## src/rtl/dmem_responder.sv

```systemverilog
// Data-memory responder for the single-cycle datapath: word RAM plus a small MMIO block
// (cycle counter, output port, store counter, sticky fault status and fault address).
module dmem_responder #(
   parameter int ADDR_BITS = 6
) (
   input  logic        clk,
   input  logic        reset,
   input  logic        MemWrite,
   input  logic        MemRead,
   input  logic [31:0] Addr,
   input  logic [31:0] WriteData,
   output logic [31:0] ReadData,
   output logic [31:0] IOOut,
   output logic        Fault
);

   localparam int DEPTH = 2 ** ADDR_BITS;

   logic [31:0] mem [DEPTH];

   logic [31:0] cyclesQ, cyclesD;
   logic [31:0] ioOutQ, ioOutD;
   logic        faultQ, faultD;
   logic [15:0] storesQ, storesD;
   logic [31:0] faultAddrQ, faultAddrD;

   logic                 isMmio;
   logic                 aligned;
   logic                 ramInRange;
   logic                 mmioHit;
   logic                 legal;
   logic                 accessFault;
   logic                 wrOk;
   logic                 ramWe;
   logic [ADDR_BITS-1:0] ramIdx;
   logic [31:0]          rdWord;

   // Address decode: anything not aligned, out of RAM range, or an unlisted MMIO offset is illegal.
   always_comb begin
      isMmio     = (Addr[31:8] == 24'hFFFFFF);
      aligned    = (Addr[1:0] == 2'b00);
      ramInRange = (Addr[31:ADDR_BITS+2] == '0);
      ramIdx     = Addr[ADDR_BITS+1:2];
      mmioHit    = 1'b0;
      case (Addr[7:0])
         8'h00, 8'h04, 8'h08, 8'h0C, 8'h10: mmioHit = 1'b1;
         default:                           mmioHit = 1'b0;
      endcase
      legal       = aligned && (isMmio ? mmioHit : ramInRange);
      accessFault = (MemRead || MemWrite) && !legal;
      wrOk        = MemWrite && legal;
      ramWe       = wrOk && !isMmio && !reset;
   end

   // Combinational read mux; illegal addresses always return zero.
   always_comb begin
      rdWord = '0;
      if (isMmio) begin
         case (Addr[7:0])
            8'h00:   rdWord = cyclesQ;
            8'h04:   rdWord = ioOutQ;
            8'h08:   rdWord = {31'd0, faultQ};
            8'h0C:   rdWord = {16'd0, storesQ};
            8'h10:   rdWord = faultAddrQ;
            default: rdWord = '0;
         endcase
      end else begin
         rdWord = mem[ramIdx];
      end
      ReadData = legal ? rdWord : '0;
   end

   // Register-block next state; the fault address is only captured while no fault is pending.
   always_comb begin
      cyclesD    = cyclesQ + 32'd1;
      ioOutD     = ioOutQ;
      faultD     = faultQ;
      storesD    = storesQ;
      faultAddrD = faultAddrQ;
      if (wrOk && isMmio) begin
         case (Addr[7:0])
            8'h00:   cyclesD = '0;
            8'h04:   ioOutD  = WriteData;
            8'h08:   if (WriteData[0]) faultD = 1'b0;
            default: ;
         endcase
      end
      if (ramWe && (storesQ != 16'hFFFF)) storesD = storesQ + 16'd1;
      if (accessFault) begin
         faultD = 1'b1;
         if (!faultQ) faultAddrD = Addr;
      end
   end

   always_ff @(posedge clk or posedge reset) begin
      if (reset) begin
         cyclesQ    <= '0;
         ioOutQ     <= '0;
         faultQ     <= 1'b0;
         storesQ    <= '0;
         faultAddrQ <= '0;
      end else begin
         cyclesQ    <= cyclesD;
         ioOutQ     <= ioOutD;
         faultQ     <= faultD;
         storesQ    <= storesD;
         faultAddrQ <= faultAddrD;
      end
   end

   // RAM contents survive reset; only the write enable is suppressed while reset is high.
   always_ff @(posedge clk) begin
      if (ramWe) mem[ramIdx] <= WriteData;
   end

   assign IOOut = ioOutQ;
   assign Fault = faultQ;

endmodule

```

## config.mk

```make
export PLATFORM = ihp-sg13g2
export DESIGN_NAME = dmem_responder
export DESIGN_NICKNAME = d
export VERILOG_FILES = /design/src/rtl/dmem_responder.sv
export SDC_FILE = /design/constraint.sdc
export NUM_CORES = 2
export LEC_CHECK = 0
export BUFFER_PORTS_ARGS = -buffer_cell sg13g2_buf_2
export CAP_MARGIN = 5
export CORE_AREA = 35 35 681 684
export DETAILED_ROUTE_END_ITERATION = 12
export DIE_AREA = 0 0 716 719
export PLACE_DENSITY = 0.61
export SLEW_MARGIN = 10
export SYNTH_ARGS = -nofsm -noshare
export SYNTH_HDL_FRONTEND = slang
export SYNTH_SLANG_ARGS = --single-unit
```

## constraint.sdc

```tcl
create_clock -name clk -period 4 [get_ports clk]
set_input_delay 0.6 -clock clk [delete_from_list [all_inputs] [get_ports clk]]
set_output_delay 0.6 -clock clk [all_outputs]
set_load 0.02 [all_outputs]
```

==> metrics.txt <==
DR WL/cell 50.9 µm; Sw Share between 10% and 20%; clk_skew 0.00932 ns; cts bufs inserted 352; synthesized area 0.187 mm²; Avg Cell Area, Syn around 27 µm²; Gate Count Post-Synth 6966; Lkg Pwr 13700 nW; max-fanout violation count 2; slowest CP cell a221oi_1; hold path cells 1; commonest cells after routing, fill and taps aside mux2_1 (2356), dfrbpq_1 (2161), tiehi (2048), buf_1 (766), buf_2 (409); Metal3 routed WL 245000 µm; Post-Layout Cell Count between 9000 and 10000; Max Root-Sink Buffers 4; Distinct cells, synth 39; fill count 21081; DP Cell Count 9433; Critical Path Most Common Cell buf_2; slew of the pin with the lowest slew margin ~0.96 ns; total grt overflow 0; io pins around 130; die width 716 µm; total power 0.0528 W; flop2flop setup slack 2.16 ns; Tightest Hold Check Type flip-flop to flip-flop; initial antenna violation count 12; DRT iter0 DRCs about 4100; CP endpoint kind output port; clock-pin slew on the worst setup and hold paths ~0.02 ns; CTS root buf buf_16; Starting Density 45.1%; max-slew violations 0; WL Metal2 236000 µm; crit path DAT 3.18 ns; main flop type after synthesis dfrbpq_1; Worst slew margin 61.8%; Metal4 wire len between 15000 and 20000 µm; drt total wl 501000 µm; vias per cell about 6.6; Tap Count 0; CTS tree built; DRC viols 0; Syn-to-layout area delta 17.5%; Power per Cell Area around 240 mW/mm²; CP Launch Type primary input; core area 0.415 mm²; Clock Sinks 2161; vias in the first global route 68543; final hold violations 0; placed cell area 0.202 mm²; Hold Crit Start storesQ[13]$_DFFE_PP0P_; Max Freq 265 MHz; reg2reg start cyclesQ[2]$_DFF_PP0_; Antenna Nets Post-Route 0; setup ws final ~0.22 ns; H-tree depth 6; Place WS 0.0514 ns; VDD IR-drop max 6220 µV; first-pass GRT wire length 676000 µm; endpoints failing setup 0; First-pass DRT Iterations 5; setup total negative slack 0 ns; most common cell after layout, fill and taps aside mux2_1; share of layout cells above drive strength 1 9.66%; critical-path cell list buf_2 > buf_1 > nand2b_1 > nor2_2 > buf_2 > buf_2 > a221oi_1 > a21oi_1 > nor3_1 > a221oi_1 > buf_2; Setup CP Type primary input to output port; Post-DP HPWL around 380000 µm; failing checks max-fanout violations; warnings from Yosys 1; gpl congestion about 0.51; Sw Pwr between 0.008 and 0.009 W; pin count of the biggest net entering global routing 17; Chip Height 719 µm; via count roughly 65000; Port Buffers 132; FF-to-FF End cyclesQ[27]$_DFF_PP0_; maximum fanout along the worst path 8; Hold Path End storesQ[13]$_DFFE_PP0P_; final worst path period share 94.5%; critical path required time 3.40 ns; Clk Latency, worst-skew pair 0.48 ns; depth of the worst register-to-register path 7; #FFs+latches synth 2161; sequential-to-total area share from yosys stat 56.6%; hold buffers post-CTS 0; gr usage total 12.1%; Reg power frac 55.6%; Final #Nets 9855; Clock power frac 41.1%; die area 0.515 mm²; Gate power share 3.3%; Post-Layout Inst Area roughly 0.22 mm²; number of cell rows 170; status finished with violations; Tmin final 3.78 ns; Power Internal ~0.044 W; RSZ-0062 raised after global routing false; max-cap violation count 0; CP max stage delay ~0.46 ns
==> kinds of logic after synthesis <==
family                 Yosys count  synth area share [%]
buffers and inverters          884                  6.24
AND/OR/NAND/NOR                666                  3.22
AO/OA/AOI/OAI                  454                  2.63
XOR/XNOR                        43                 0.333
other                            1               0.00388
flip-flops                    2161                  56.6
multiplexers                  2757                  31.0
==> metrics by stage <==
stage	hold WS, ns	utilization (%)
final	0.298	53.0
after global routing	0.128	53.0
after CTS	0.133	53.0
after detailed placement	0.292	48.6
after global placement	0.284	48.6
after floorplan	0.269	-
==> sequential cells by signal, indices dropped and copies added, names as in the netlist <==
register	flops
storesQ	16
mem	2048
Fault	1
cyclesQ	32
faultAddrQ	32
IOOut	32
==> worst max path at each step <==
stage,start,endpoint
floorplan,reset,mem[55][10]$_DFFE_PP_
global placement,Addr[6],ReadData[8]
detailed placement,Addr[6],ReadData[8]
CTS,Addr[6],ReadData[8]
global route,Addr[3],ReadData[19]
finish,Addr[6],ReadData[8]
==> critical path, delay by kind of cell <==
family          cells  cell delay, ns
compound gates      3            0.82
buf+inv             5            1.00
simple gates        3            0.75
==> power by group through the flow <==
stage               clock network [W]  logic, W  registers, W
floorplan                           0   0.00118        0.0296
global placement                    0   0.00170        0.0296
detailed placement                  0   0.00171        0.0296
CTS                            0.0216   0.00171        0.0293
global route                   0.0224   0.00188        0.0293
finish                         0.0217   0.00176        0.0293
==> cell usage after synthesis, drive strengths merged (21+ instances only) <==
| library cell | count | area share (%) |
|---|---|---|
| nor3 | 28 | 0.15 |
| buf | 862 | 6.2 |
| nor2 | 146 | 0.61 |
| dfrbpq | 2161 | 57 |
| nand2b | 64 | 0.31 |
| and2 | 40 | 0.19 |
| mux2 | 2356 | 23 |
| a221oi | 73 | 0.57 |
| a22oi | 187 | 1.1 |
| nor4 | 30 | 0.19 |
| mux4 | 401 | 8.2 |
| nand4 | 51 | 0.30 |
| o21ai | 100 | 0.48 |
| nor2b | 46 | 0.23 |
| nand2 | 114 | 0.44 |
| a21o | 21 | 0.14 |
| inv | 22 | 0.068 |
| xor2 | 21 | 0.16 |
| a21oi | 73 | 0.35 |
| nand3 | 94 | 0.46 |
| xnor2 | 22 | 0.17 |
==> routing by layer <==
layer	up-vias	GRT usage, %	part of all wire (%)
Metal4	119	0.420	3.3
Metal1	31250	-	-
Metal5	-	0.178	0.75
Metal2	31806	26.5	47
Metal3	1659	21.8	49
==> what timing repair did <==
action,CTS,global route
gates resized for setup,0,1
setup endpoints to repair,0,2
setup buffers,0,0
==> final cells by class <==
cell class,instances,area (µm²),share of cell area [%]
Antenna cell,9,49.0,0.0223
Clock buffer,398,18100,8.21
Clock inverter,1,5.44,0.00248
Inverter,22,127,0.0578
Multi-Input combinational cell,3920,69600,31.7
Sequential cell,2161,106000,48.2
Tie cell,2048,14900,6.76
Timing Repair Buffer,1282,11300,5.13
Power figures use the tool's default switching activity.
